File: config.mk
export PLATFORM = ihp-sg13g2
export DESIGN_NAME = booth_mult_arbiter
export DESIGN_NICKNAME = d
export VERILOG_FILES = /design/src/rtl/booth_mult_arbiter.sv
export SDC_FILE = /design/constraint.sdc
export NUM_CORES = 1
export LEC_CHECK = 0
export BUFFER_PORTS_ARGS = -buffer_cell sg13g2_buf_2
export CELL_PAD_IN_SITES_DETAIL_PLACEMENT = 1
export CELL_PAD_IN_SITES_GLOBAL_PLACEMENT = 1
export CORE_MARGIN = 25
export CORE_UTILIZATION = 42
export CTS_BUF_LIST = sg13g2_buf_4 sg13g2_buf_8 sg13g2_buf_16
export DETAILED_ROUTE_END_ITERATION = 12
export PLACE_DENSITY_LB_ADDON = 0.1
export SETUP_SLACK_MARGIN = 0.4
export SYNTH_ARGS = -nofsm -noshare
export SYNTH_HDL_FRONTEND = slang
export SYNTH_SLANG_ARGS = --single-unit
File: constraint.sdc
create_clock -name clk -period 1.6 [get_ports clk]
set_clock_uncertainty 0.15 [all_clocks]
set_input_delay 0 -clock clk [delete_from_list [all_inputs] [get_ports clk]]
set_output_delay 0 -clock clk [all_outputs]
set_load 0.02 [all_outputs]
File: src/rtl/booth_mult_arbiter.sv
// Two-requester arbiter in front of one iterative radix-2 Booth multiplier.
// Define MULT_ARB_RR_EN for round-robin tie-breaking; otherwise requester 0 has fixed priority.
module booth_mult_arbiter #(
  parameter int NR_BITS = 4
) (
  input  logic                   clk,
  input  logic                   rst_n,
  input  logic                   req0_valid,
  input  logic [NR_BITS-1:0]     req0_m,
  input  logic [NR_BITS-1:0]     req0_r,
  output logic                   req0_ready,
  input  logic                   req1_valid,
  input  logic [NR_BITS-1:0]     req1_m,
  input  logic [NR_BITS-1:0]     req1_r,
  output logic                   req1_ready,
  output logic                   rsp_valid,
  output logic                   rsp_id,
  output logic [2*NR_BITS-1:0]   rsp_prod,
  input  logic                   rsp_ready,
  output logic                   busy
);

  // One guard bit above the 2*NR_BITS+1 Booth register keeps a most-negative M exact.
  localparam int PW = 2*NR_BITS + 2;
  localparam int CW = $clog2(NR_BITS + 1);

  typedef enum logic [1:0] {
    IDLE = 2'd0,
    RUN  = 2'd1,
    DONE = 2'd2
  } state_t;

  state_t            state_q, state_d;
  logic [PW-1:0]     p_q, p_d;
  logic [PW-1:0]     a_q, a_d;
  logic [CW-1:0]     cnt_q, cnt_d;
  logic              id_q, id_d;

  logic              grant0, grant1;
  logic              idle;
  logic              accept;
  logic              sel;
  logic [NR_BITS-1:0] op_m, op_r;
  logic [PW-1:0]     sum;

`ifdef MULT_ARB_RR_EN
  // last_grant_q = 1 means requester 1 won the most recent handshake.
  logic last_grant_q, last_grant_d;

  always_comb begin
    grant0 = 1'b0;
    grant1 = 1'b0;
    if (req0_valid && req1_valid) begin
      grant0 = last_grant_q;
      grant1 = !last_grant_q;
    end else begin
      grant0 = req0_valid;
      grant1 = req1_valid;
    end
  end

  always_comb begin
    last_grant_d = last_grant_q;
    if (accept) begin
      last_grant_d = sel;
    end
  end

  always_ff @(posedge clk or negedge rst_n) begin
    if (!rst_n) begin
      last_grant_q <= 1'b1;
    end else begin
      last_grant_q <= last_grant_d;
    end
  end
`else
  always_comb begin
    grant0 = req0_valid;
    grant1 = req1_valid && !req0_valid;
  end
`endif

  assign idle       = (state_q == IDLE);
  assign req0_ready = idle && rst_n && grant0;
  assign req1_ready = idle && rst_n && grant1;
  assign accept     = req0_ready || req1_ready;
  assign sel        = req1_ready;
  assign op_m       = sel ? req1_m : req0_m;
  assign op_r       = sel ? req1_r : req0_r;

  always_comb begin
    state_d = state_q;
    p_d     = p_q;
    a_d     = a_q;
    cnt_d   = cnt_q;
    id_d    = id_q;
    sum     = p_q;
    unique case (state_q)
      IDLE: begin
        if (accept) begin
          p_d     = {{(NR_BITS+1){1'b0}}, op_r, 1'b0};
          a_d     = {op_m[NR_BITS-1], op_m, {(NR_BITS+1){1'b0}}};
          cnt_d   = CW'(NR_BITS);
          id_d    = sel;
          state_d = RUN;
        end
      end
      RUN: begin
        unique case (p_q[1:0])
          2'b01:   sum = p_q + a_q;
          2'b10:   sum = p_q - a_q;
          default: sum = p_q;
        endcase
        p_d   = {sum[PW-1], sum[PW-1:1]};
        cnt_d = cnt_q - 1'b1;
        if (cnt_q == CW'(1)) begin
          state_d = DONE;
        end
      end
      DONE: begin
        if (rsp_ready) begin
          state_d = IDLE;
        end
      end
      default: state_d = IDLE;
    endcase
  end

  always_ff @(posedge clk or negedge rst_n) begin
    if (!rst_n) begin
      state_q <= IDLE;
      p_q     <= '0;
      a_q     <= '0;
      cnt_q   <= '0;
      id_q    <= 1'b0;
    end else begin
      state_q <= state_d;
      p_q     <= p_d;
      a_q     <= a_d;
      cnt_q   <= cnt_d;
      id_q    <= id_d;
    end
  end

  assign rsp_valid = (state_q == DONE);
  assign rsp_id    = id_q;
  assign rsp_prod  = p_q[2*NR_BITS:1];
  assign busy      = (state_q != IDLE);

endmodule

# [Yosys cells after proc, flatten, opt, wreduce, memory -nomap -nowiden]
# Cells that the tools add are included.
[classes] n_reduce_logical=12 n_bitwise=0 n_shift=0 mux=11 multipliers=0 n_addsub=3 n_eq_ne=8 div_mod_pow=0 n_lt_le_gt_ge=0
[ops] cell="$pmux 10 s2" count=2
[ops] cell="$add 10x10->10" count=1
[ops] cell="$mux 10" count=1
[ops] cell="$sub 10x10->10" count=1
[ops] cell="$mux 4" count=2
[ops] cell="$mux 2" count=3
[ops] cell="$pmux 2 s3" count=1
[ops] cell="$pmux 3 s2" count=1
[ops] cell="$eq 2x1->1 const B" count=2
[ops] cell="$eq 2x2->1 const B" count=2
[ops] cell="$logic_and 1x1->1" count=4
[ops] cell="$ne 2x1->1 const B" count=2
[ops] cell="$reduce_and 2->1" count=2
[ops] cell="$reduce_bool 2->1" count=2
[ops] cell="$eq 3x1->1 const B" count=1
[ops] cell="$mux 3" count=1
[ops] cell="$reduce_and 3->1" count=1
[ops] cell="$sub 3x1->3 const B" count=1
[ops] cell="$logic_not 2->1" count=1
[ops] cell="$ne 2x2->1 const B" count=1
[ops] cell="$logic_not 1->1" count=1
[ops] cell="$logic_or 1x1->1" count=1
[totals] mem_bits_ro=0 regBits=20 mem_bits_rw=0 mem_count=0 latch_bits=0

# [Longest topological paths before layout]
# Gate-level depths: netlist of run 1.
[depth] ltp_word=6 ltp_mapped=9 ltp_nobuf=7

# [Worst setup path before layout of run 1]
# Ideal clock, no wire load.
[synth_path] path_type="register -> register" from="register p_q[1]" to="register p_q[7]" path_stages_with_launch=9 period_less_slack_ps=1191 t_arrival_ps=918 t_required_ps=1327 path_slack_ps=409 cell_sequence="dfrbpq_1 buf_8 nor2b_2 nor2_2 xor2_1 o21ai_1 a21oi_2 xnor2_1 o21ai_1"
[synth_via] elab_chain_len=3 word_cells_on_any_way=6 classes_between="add/sub: 2; eq/ne: 2; mux: 2"
[synth_rtl] element="start: declaration" line="34" rtl="logic [PW-1:0] p_q, p_d;"
[synth_rtl] element="start signal: assignment" line="138" rtl="p_q <= p_d;"
[synth_rtl] element="$sub 10x10->10, or another cell as far along" line="111" rtl="2'b10: sum = p_q - a_q;"
[synth_rtl] element="$pmux 10 s2 (*)" line="109" rtl="unique case (p_q[1:0])"
[synth_rtl] element="$pmux 10 s2 (*)" line="98" rtl="unique case (state_q)"
# Every way passes the cells marked *; elsewhere a longest branch is shown, timed or not.
# A chain may end at the register's enable or synchronous reset.

# [Worst setup path in the final report of run 1]
[layout_path] from="register state_q[0]" to="register p_q[4]"
[layout_via] elab_chain_len=6 word_cells_on_any_way=12 classes_between="eq/ne: 2; mux: 3; reduce/logical: 7"
[layout_rtl] element="start: declaration" line="33" rtl="state_t state_q, state_d;"
[layout_rtl] element="start signal: assignment" line="137" rtl="state_q <= state_d;"
[layout_rtl] element="$logic_not 2->1" line="83, 98"
[layout_rtl] element="$logic_and 1x1->1" line="84, 85"
[layout_rtl] element="$logic_and 1x1->1 (on tied branches)" line="85, 84"
[layout_rtl] element="$mux 4 / $logic_or 1x1->1 (equally long branches)" line="89, 86"
[layout_rtl] element="$mux 10 / $ne 2x1->1 (equally long branches)"
[layout_rtl] element="$pmux 10 s2 / $reduce_and 2->1 (equally long branches)"
# Several ways; a longest one is shown, not always the timed one. The select of a mux whose other input is x is not followed.

==> out/results.ini, run 1 <==
[outcome]
status = finished, final reports clean

[critical_path]
critPathLaunchType = flop
arrival_ns = 1.13
path_max_fanout = 5
critPathBufInv = 0
end_kind = flop
cp.required_ns = 1.51
crit_family = simple AND/OR/NAND/NOR gates
slowest_stage = dfrbpq_2
path_cells = nor2_2 -> and2_2 -> nand2_2 -> or2_2 -> mux2_1 -> a21oi_2 -> o21ai_1
path_class = reg2reg
cpPeakStageDelay_ns = 0.20

[route]
dr.pass1.iters = 4
vias = 1424
drtAntennaViolNets = 0
wl_metal4_um = 154
wire_per_inst_um = 26.1
routed-wl-metal3_mm = 2.77
highest_layer = Metal4
drt-initial-drc-count = 66
drt_wl_total_mm = 6.33
wl_metal2_mm = 3.41
avgViaCountPerCell = 5.86
drc = 0

[global_route]
antenna_found_initial = 0
grt_pass1_wl_mm = 10.0
grt_usage_pct = 5.67
grt_pass1_vias = 1495
grt_max_degree = 9
gr-total-overflow = 0

[logic_synthesis]
syn_area_um2 = 2430
synthCells = 172
ys_warn_count = 1
synth_flop_cell = dfrbpq_1
synth.distinct_cells = 30
ys_ff_latch = 19
synthesis.nets = 193
avgSynthCellArea_um2 = 14.2
yosysSeqAreaShare_pct = 38.2

[place]
port_buffers = 33
place.detailed.hpwl_mm = 4.51
gp_congestion = 0.510

[die]
start_util_pct = 45.0
placementRows = 19
core_um2 = 5410
die_h_um = 126
taps = 0
die_area_um2 = 15900
io_pins = 34
fp.dieW_um = 126

[sta]
rsz0062_at_grt = yes
fin_crit_ns = 1.22
fin_setup_tns_ns = 0
worst_pin_slew_ns = 0.337
setup_violations = 0
drv_fanout = 0
max_freq_mhz = 821
fin_crit_sh_pct = 76.1
hold_viol_final = 0
relSlewSlack_pct = 86.6
finalMaxSlewViolations = 0

[clocking]
insertion_delay_ns = 0.19
path_clk_slew_ns = 0.04
clock-sinks = 19
h-tree-depth = 2
cts_tree = built
clock-root-buffer = buf_4
cts_buffers = 5
clock_tree.buffer_depth = 2

[worst_hold_path]
hold_path.class = in2reg

[layout]
syn2layout_area_growth_pct = 34.9
layout_commonest_cell = buf_2
fillers = 381
nNetsFinal = 265
drive_above_1_share_pct = 31.7
antenna_cells = 0
layout_common_cells = 36 x buf_2, 22 x o21ai_1, 22 x dlygate4sd3_1

[job]
max_cap_violations = 0

[power_and_ir_drop]
power_density_nw_per_um2 = 863
finalPower_w = 0.00284
leakagePower_nw = 131
ir_drop_mv = 6.01

state kept, by name (all words and copies together), names as in the netlist:
| name | count |
|---|---|
| cnt_q | 3 |
| p_q | 9 |
| rsp_id | 1 |
| state_q | 2 |
| a_q | 4 |
layer usage:
layer	vias to the layer above	track usage [%]
Metal4	0	0
Metal5	-	0
Metal2	663	14.9
Metal1	733	-
Metal3	28	8.54
final cells by class:
cell class	instances	area (um2)	share of cell area, %
Sequential cell	19	945	28.8
Multi-Input combinational cell	126	1300	39.4
Inverter	9	52.6	1.60
Clock buffer	5	72.6	2.21
Clock inverter	1	5.44	0.166
Timing Repair Buffer	83	914	27.8
cells in the mapped netlist, drive strengths merged (2+ instances only):
master | instances | area, um2
a21o | 2 | 25.4
a21oi | 12 | 114
a22oi | 13 | 141
and2 | 10 | 90.7
buf | 18 | 221
dfrbpq | 19 | 931
inv | 9 | 49.0
mux2 | 2 | 36.3
nand2 | 14 | 105
nand2b | 6 | 54.4
nand3 | 5 | 45.4
nor2 | 16 | 123
nor2b | 4 | 39.9
nor3 | 5 | 52.6
o21ai | 22 | 200
or2 | 2 | 20.0
xnor2 | 7 | 102
xor2 | 3 | 43.5
tightest hold or removal path, delay by kind of cell:
family / cells / cell delay, ns
buffers and inverters: 2 / 0.18
AO/OA/AOI/OAI: 2 / 0.16
path summary, 6_finish.rpt:
check                                start     end  slack [ns]  cells after the start
worst max-delay path            state_q[0]  p_q[4]        0.38                      7
worst min-delay path            req1_valid  a_q[7]        0.03                      4
worst max register to register  state_q[0]  p_q[4]        0.38                      7
worst min register to register      rsp_id  rsp_id        0.16                      2
max in group asynchronous            rst_n  rsp_id        0.98                      3
min in group asynchronous            rst_n  a_q[7]        0.05                      2
per-stage QoR:
| stage | instances | instance area (um2) | setup slack [ns] | hold slack [ns] | utilization [%] |
|---|---|---|---|---|---|
| 2_1_floorplan | 172 | 2430 | 0.409 | -0.0680 | - |
| 3_3_place_gp | 198 | 2600 | 0.258 | 0.0338 | 48.0 |
| 3_5_place_dp | 198 | 2600 | 0.215 | 0.0463 | 48.0 |
| 4_1_cts | 236 | 3180 | 0.406 | 0.00489 | 58.8 |
| 5_1_grt | 243 | 3290 | 0.314 | 0.0377 | 60.7 |
| 6_report | 243 | 3290 | 0.382 | 0.0256 | 60.7 |
logic make-up after synthesis:
kind of cell	after synthesis	synth area share (%)
simple gates	64	22.9
compound gates	50	20.3
buf+inv	27	11.1
flops	19	38.2
xor+xnor	10	5.96
mux	2	1.49
repair_timing:
action                                  4_1_cts  5_1_grt
endpoints found under the setup margin        9       14
cloned                                        0        0
setup buffers                                 9        7
hold buffers                                 23        0
gates resized for setup                      18       16
pin swaps                                     7       15
hold endpoints to repair                     11        0
report_power, final:
group	internal, W	switching [W]
Sequential	0.000974	0.000154
Combinational	0.000683	0.000792
Clock	0.000117	0.000115
Total	0.00177	0.00106
Note: power is estimated with default switching activity, not from simulation.
==> run 2: changes to the inputs <==
Clock period 1.6 ns to 1.22 ns, I/O delays scaled along.
==> run 2 against run 1 <==
Net effect: the flow now finishes with violations (hold timing); routed wire length grew 14%; sequential cell count unchanged; final area up 12%; worst setup slack got worse by 0.37 ns; cell count grew 10%; first-iteration DRC count rose by 50%; critical path depth grew 1; core utilization rose by 7.0 points; fmax rose by 0.43%; non-clock buffer count increased by 23; critical path type unchanged; largest power group unchanged.
==> out/results.ini, run 2 (synthesis results as in run 1) <==
[route]
wl_metal2_mm = 3.84  ; was 3.41 mm
dr.pass1.iters = 4  ; unchanged
avgViaCountPerCell = 5.78  ; was 5.86
drt_wl_total_mm = 7.20  ; was 6.33 mm
wire_per_inst_um = 26.9  ; was 26.1 um
drc = 0  ; unchanged
routed-wl-metal3_mm = 3.00  ; was 2.77 mm
drt-initial-drc-count = 99  ; was 66
wl_metal4_um = 364  ; was 154 um
vias = 1550  ; was 1424
drtAntennaViolNets = 0  ; unchanged

[sta]
hold_viol_final = 1  ; was 0
relSlewSlack_pct = 90.2  ; was 86.6%
rsz0062_at_grt = yes  ; unchanged
finalMaxSlewViolations = 0  ; unchanged
drv_fanout = 0  ; unchanged
worst_pin_slew_ns = 0.245  ; was 0.337 ns
holdWs_ns = -0.0167  ; was 0.0256 ns
fin_crit_sh_pct = 99.4  ; was 76.1%
max_freq_mhz = 825  ; was 821 MHz
fin_crit_ns = 1.21  ; was 1.22 ns
setup_violations = 0  ; unchanged

[layout]
layout_common_cells = 38 x buf_2, 34 x buf_1, 22 x o21ai_1  ; was 36 x buf_2, 22 x o21ai_1, 22 x dlygate4sd3_1
syn2layout_area_growth_pct = 50.6  ; was 34.9%
layout_commonest_cell = buf_2  ; unchanged
drive_above_1_share_pct = 38.4  ; was 31.7%
antenna_cells = 0  ; unchanged
top_regs = p_q x9, a_q x4, cnt_q x3  ; unchanged
nNetsFinal = 288  ; was 265
largest_reg_flops = 9  ; unchanged
largest_register = p_q  ; unchanged

[global_route]
grt_busiest_layer = Metal2  ; unchanged
grt_use_metal4_pct = 0.293  ; was 0%
grt_pass1_vias = 1616  ; was 1495
gr-usage-metal3_pct = 9.19  ; was 8.54%
grt_use_metal2_pct = 15.8  ; was 14.9%
grt_pass1_wl_mm = 10.8  ; was 10.0 mm
gr-total-overflow = 0  ; unchanged
grt_max_degree = 9  ; unchanged
grt_usage_pct = 6.11  ; was 5.67%
antenna_found_initial = 0  ; unchanged

[clocking]
clock-sinks = 19  ; unchanged
cts_tree = built  ; unchanged
path_clk_slew_ns = 0.05  ; was 0.04 ns
ctsHoldBuffers = 19  ; was 23
clock_tree.buffer_depth = 2  ; unchanged
clock-root-buffer = buf_4  ; unchanged
h-tree-depth = 2  ; unchanged
cts_buffers = 5  ; unchanged
insertion_delay_ns = 0.20  ; was 0.19 ns

[die]
core_um2 = 5410  ; unchanged
fp.dieW_um = 126  ; unchanged
io_pins = 34  ; unchanged
placementRows = 19  ; unchanged
die_area_um2 = 15900  ; unchanged
start_util_pct = 45.0  ; unchanged
taps = 0  ; unchanged
die_h_um = 126  ; unchanged

[place]
gp_congestion = 0.495  ; was 0.510
port_buffers = 33  ; unchanged
place.detailed.hpwl_mm = 4.66  ; was 4.51 mm

[outcome]
violations = hold timing
status = complete, but fails checks  ; was finished, final reports clean

[critical_path]
timing.rr.start = p_q[1]  ; was state_q[0]
path_max_fanout = 4  ; was 5
worst_path_most_repeated_cell = o21ai_1
path_class = reg2reg  ; unchanged
arrival_ns = 1.14  ; was 1.13 ns
cpPeakStageDelay_ns = 0.20  ; about the same
end_kind = flop  ; unchanged
critPathLaunchType = flop  ; unchanged
path_cells = buf_1 -> nand2b_2 -> nand2_2 -> and3_2 -> o21ai_1 -> a21oi_2 -> xnor2_1 -> o21ai_1  ; was nor2_2 -> and2_2 -> nand2_2 -> or2_2 -> mux2_1 -> a21oi_2 -> o21ai_1
cp.required_ns = 1.14  ; was 1.51 ns
slowest_stage = dfrbpq_2  ; unchanged
startpoint = p_q[1]  ; was state_q[0]

[worst_hold_path]
hp-start = req1_valid  ; unchanged
hold_path.class = in2reg  ; unchanged

[power_and_ir_drop]
power_density_nw_per_um2 = 1150  ; was 863 nW/um2
leakagePower_nw = 112  ; was 131 nW
finalPower_w = 0.00421  ; was 0.00284 W
ir_drop_mv = 8.86  ; was 6.01 mV

[job]
max_cap_violations = 0  ; unchanged

run 2: cell count changes in the layout (fill, tap and decap cells not counted), moves of 2 or more:
| cell | before | now |
|---|---|---|
| dlygate4sd3_1 | 22 | 19 |
| a21oi_2 | 5 | 7 |
| buf_2 | 36 | 38 |
| a21oi_1 | 7 | 5 |
| nand2_2 | 2 | 6 |
| buf_8 | 2 | 13 |
| nand2_1 | 12 | 8 |
| buf_1 | 21 | 34 |
run 2: where the power goes:
part           switching [W]  internal [W]
sequential          0.000207       0.00128
combinational        0.00118       0.00122
clock               0.000159      0.000158
run 2: worst max-delay path, delay by kind of cell, from the launching register on:
kind	cells	cell delay, ns
AO/OA/AOI/OAI	3	0.30
AND/OR/NAND/NOR	3	0.29
flip-flops	1	0.20
buffers and inverters	1	0.09
XOR/XNOR	1	0.08
run 2: layout make-up:
type | count | area [um2]
sequential | 19 | 947
fill | 366 | 1750
inverter | 9 | 59.9
clock inverter | 3 | 16.3
multi-input combinational | 126 | 1330
timing repair buffer | 106 | 1240
clock buffer | 5 | 72.6
run 2: final timing paths:
check	end	cells past startpoint	slack, ns
setup / recovery	p_q[7]	8	0.008
hold / removal	rsp_id	4	-0.02
setup reg to reg	p_q[7]	8	0.008
hold reg to reg	rsp_id	2	0.15
max in group asynchronous	state_q[0]	2	0.55
min in group asynchronous	a_q[7]	2	0.11
run 2: timing repair:
action                     in CTS  in global routing
setup buffers                  24                  8
cloned                          0                  0
resized for setup              36                 25
setup endpoints to repair      25                 25
hold endpoints to repair       14                  1
pin swaps                      16                 21
run 2: metal layers:
layer   vias to the layer above  part of all wire [%]
Metal1                      784                     -
Metal2                      704                    53
Metal3                       62                    42
Metal4                        0                   5.1
Metal5                        -                     0
run 2: through the flow:
stage                     std cells  setup WS (ns)  setup TNS, ns  area [um2]  utilization [%]
after detailed placement        209        -0.0375        -0.0651        2700             49.8
after CTS                       260         0.0498              0        3450             63.8
after global routing            268        -0.0848         -0.478        3670             67.8
final                           268        0.00767              0        3670             67.8
after floorplan                 172         0.0474              0        2510                -
after global placement          209        -0.0254        -0.0254        2700             49.8
==> run 3: changes to the inputs <==
Settings changed: ABC_AREA from default to 1, CELL_PAD_IN_SITES_DETAIL_PLACEMENT 1 to default, CELL_PAD_IN_SITES_GLOBAL_PLACEMENT 1 to default, CORE_UTILIZATION 42 to 53, PLACE_DENSITY from default to 0.8, PLACE_DENSITY_LB_ADDON 0.1 to default.
==> run 3 against run 2 <==
Net effect: the run ends with setup timing unresolved; routed wire length grew 12%; clock-buffer cell count is the same; final area shrank 3.0%; critical path type unchanged; via count grew 7.6%; global-route usage grew 1.0 points; critical path depth grew 2; largest cell class is now buffers; total power shrank 2.8%.
==> out/results.ini, run 3 <==
[outcome]
status = complete, but fails checks  ; unchanged
violations = setup timing  ; was hold timing

[logic_synthesis]
yosysSeqAreaShare_pct = 42.7  ; was 38.2%
synthesis.nets = 189  ; was 193
ys_warn_count = 1  ; unchanged
synth_largest_area_cell = dfrbpq_1  ; unchanged
synth_most_common_cell = o21ai_1  ; unchanged
synthCells = 168  ; was 172
syn_area_um2 = 2180  ; was 2430 um2
synth_commonest_cells = 29 x o21ai_1, 26 x inv_1, 22 x nand2_1  ; was 22 x o21ai_1, 19 x dfrbpq_1, 14 x nor2_1
synth_flop_cell = dfrbpq_1  ; unchanged
synth.distinct_cells = 21  ; was 30
ys_ff_latch = 19  ; unchanged
avgSynthCellArea_um2 = 13.0  ; was 14.2 um2
synth_top_area_share_pct = 42.7  ; was 38.2%
yosys-top-cells-area = dfrbpq_1 43%, o21ai_1 12%, nand2_1 7.3%  ; was dfrbpq_1 38%, o21ai_1 8.2%, a22oi_1 5.8%

[critical_path]
critPathLaunchType = flop  ; unchanged
end_kind = flop  ; unchanged
arrival_ns = 1.34  ; was 1.14 ns
path_class = reg2reg  ; unchanged
critPathBufInv = 2  ; was 1
path_max_fanout = 4  ; unchanged
path_cells = inv_2 -> nand2_2 -> o21ai_1 -> xnor2_1 -> nand2_1 -> nor2b_1 -> inv_1 -> nand2_1 -> nand3_1 -> nand3_1  ; was buf_1 -> nand2b_2 -> nand2_2 -> and3_2 -> o21ai_1 -> a21oi_2 -> xnor2_1 -> o21ai_1
rrSetupSlack_ns = -0.21  ; was 0.008 ns
reg2reg_depth = 10  ; was 8
cp.required_ns = 1.13  ; was 1.14 ns
slowest_stage = dfrbpq_2  ; unchanged
cp.depth = 10  ; was 8
crit_family = simple AND/OR/NAND/NOR gates  ; was compound AO/OA/AOI/OAI gates
cpPeakStageDelay_ns = 0.21  ; was 0.20 ns

[route]
drt-initial-drc-count = 214  ; was 99
wl_metal4_mm = 1.34  ; was 364 um
vias = 1668  ; was 1550
drtAntennaViolNets = 0  ; unchanged
routed-wl-metal3_mm = 2.99  ; was 3.00 mm
drc = 0  ; unchanged
wire_per_inst_um = 30.5  ; was 26.9 um
dr.pass1.iters = 4  ; unchanged
avgViaCountPerCell = 6.29  ; was 5.78
drt_wl_total_mm = 8.07  ; was 7.20 mm
wl_metal2_mm = 3.70  ; was 3.84 mm

[clocking]
h-tree-depth = 2  ; unchanged
path_clk_slew_ns = 0.05  ; about the same
cts_tree = built  ; unchanged
clock-sinks = 19  ; unchanged
clock_tree.buffer_depth = 2  ; unchanged
clock-root-buffer = buf_4  ; unchanged
insertion_delay_ns = 0.19  ; was 0.20 ns
cts_buffers = 5  ; unchanged

[place]
placed_area_um2 = 2530  ; was 2700 um2
port_buffers = 33  ; unchanged
dp_cells = 203  ; was 209
place.detailed.hpwl_mm = 3.78  ; was 4.66 mm
pre_cts_slack_ns = -0.0197  ; was -0.0375 ns
gp_congestion = 0.535  ; was 0.495

[die]
io_pins = 34  ; unchanged
die_area_um2 = 13000  ; was 15900 um2
core_um2 = 3830  ; was 5410 um2
placementRows = 16  ; was 19
taps = 0  ; unchanged
start_util_pct = 56.8  ; was 45.0%
die_h_um = 114  ; was 126 um
fp.dieW_um = 114  ; was 126 um

[layout]
instances_no_fill = 265  ; was 268
layout_common_cells = 35 x buf_2, 30 x buf_1, 29 x o21ai_1  ; was 38 x buf_2, 34 x buf_1, 22 x o21ai_1
multi_input_area_um2 = 1070  ; was 1330 um2
layout_commonest_cell = buf_2  ; unchanged
fin_area_um2 = 3560  ; was 3670 um2
top_regs = p_q x9, a_q x4, cnt_q x3  ; unchanged
largest_register = p_q  ; unchanged
syn2layout_area_growth_pct = 63.4  ; was 50.6%
fillers = 79  ; was 366
drive_above_1_share_pct = 36.6  ; was 38.4%
antenna_cells = 0  ; unchanged
final-seq-area_um2 = 942  ; was 947 um2
largest_reg_flops = 9  ; unchanged
nNetsFinal = 285  ; was 288

[worst_hold_path]
whs_path_depth = 5  ; was 4
hold_path.class = in2reg  ; unchanged

[sta]
relSlewSlack_pct = 89.8  ; was 90.2%
setup_ws_ns = -0.209  ; was 0.00767 ns
holdWs_ns = 0.0698  ; was -0.0167 ns
max_freq_mhz = 700  ; was 825 MHz
worst_pin_slew_ns = 0.257  ; was 0.245 ns
fin_setup_tns_ns = -0.689  ; was 0 ns
fin_crit_sh_pct = 117  ; was 99.4%
rsz0062_at_grt = yes  ; unchanged
drv_fanout = 0  ; unchanged
fin_crit_ns = 1.43  ; was 1.21 ns
hold_viol_final = 0  ; was 1
setup_violations = 10  ; was 0
finalMaxSlewViolations = 0  ; unchanged

[job]
max_cap_violations = 0  ; unchanged

[global_route]
grt_pass1_wl_mm = 9.83  ; was 10.8 mm
gr-total-overflow = 0  ; unchanged
grt_pass1_vias = 1458  ; was 1616
grt_usage_pct = 7.12  ; was 6.11%
grt_max_degree = 9  ; unchanged
antenna_found_initial = 0  ; unchanged

[power_and_ir_drop]
ir_drop_mv = 12.8  ; was 8.86 mV
leakagePower_nw = 65.0  ; was 112 nW
power_density_nw_per_um2 = 1150  ; about the same

[run 3: stage by stage]
stage          total power (W)  utilization (%)
3_3_place_gp           0.00270             65.9
6_report               0.00409             92.9
4_1_cts                0.00338             85.3
5_1_grt                0.00431             92.9
2_1_floorplan          0.00238                -
3_5_place_dp           0.00275             65.9
[run 3: what timing repair did]
item / 4_1_cts / 5_1_grt
setup endpoints to repair: 21 / 24
hold buffers: 20 / 0
cloned: 0 / 0
resized for setup: 23 / 31
setup buffers: 22 / 12
hold endpoints to repair: 12 / 0
pin swaps: 11 / 15
[run 3: kinds of logic after synthesis]
| group | after synthesis | synth area share, % |
|---|---|---|
| xor+xnor | 4 | 2.67 |
| simple gates | 56 | 21.7 |
| flops | 19 | 42.7 |
| buf+inv | 41 | 12.5 |
| compound gates | 48 | 20.4 |
[run 3: area by class of cell]
cell class / instances / share of cell area, %
Clock inverter: 3 / 0.459
Sequential cell: 19 / 26.5
Multi-Input combinational cell: 108 / 30.1
Inverter: 32 / 6.22
Clock buffer: 5 / 2.04
Timing Repair Buffer: 98 / 34.7
[run 3: per-layer routing]
metal	GRT usage, %	share of wire, %	up-vias
Metal1	-	-	737
Metal2	19.6	46	773
Metal3	9.72	37	156
Metal4	0.374	17	2
Metal5	0	0.43	-
[run 3: path summary, 6_finish.rpt]
| path | endpoint | startpoint |
|---|---|---|
| worst max-delay path | p_q[7] | a_q[5] |
| worst min-delay path | rsp_id | req0_valid |
| worst max register to register | p_q[7] | a_q[5] |
| worst min register to register | p_q[3] | p_q[3] |
| max in group asynchronous | p_q[2] | rst_n |
| min in group asynchronous | p_q[4] | rst_n |
[run 3: worst min-delay path, cell delays in order]
cell and delay [ns]:
buf_2 0.08, nor3_2 0.06, buf_8 0.09, buf_16 0.08
a21o_1 0.08
[run 3: report_power, final]
group / internal (W) / switching, W
clock: 0.000158 / 0.000158
combinational: 0.00106 / 0.00130
sequential: 0.00125 / 0.000171
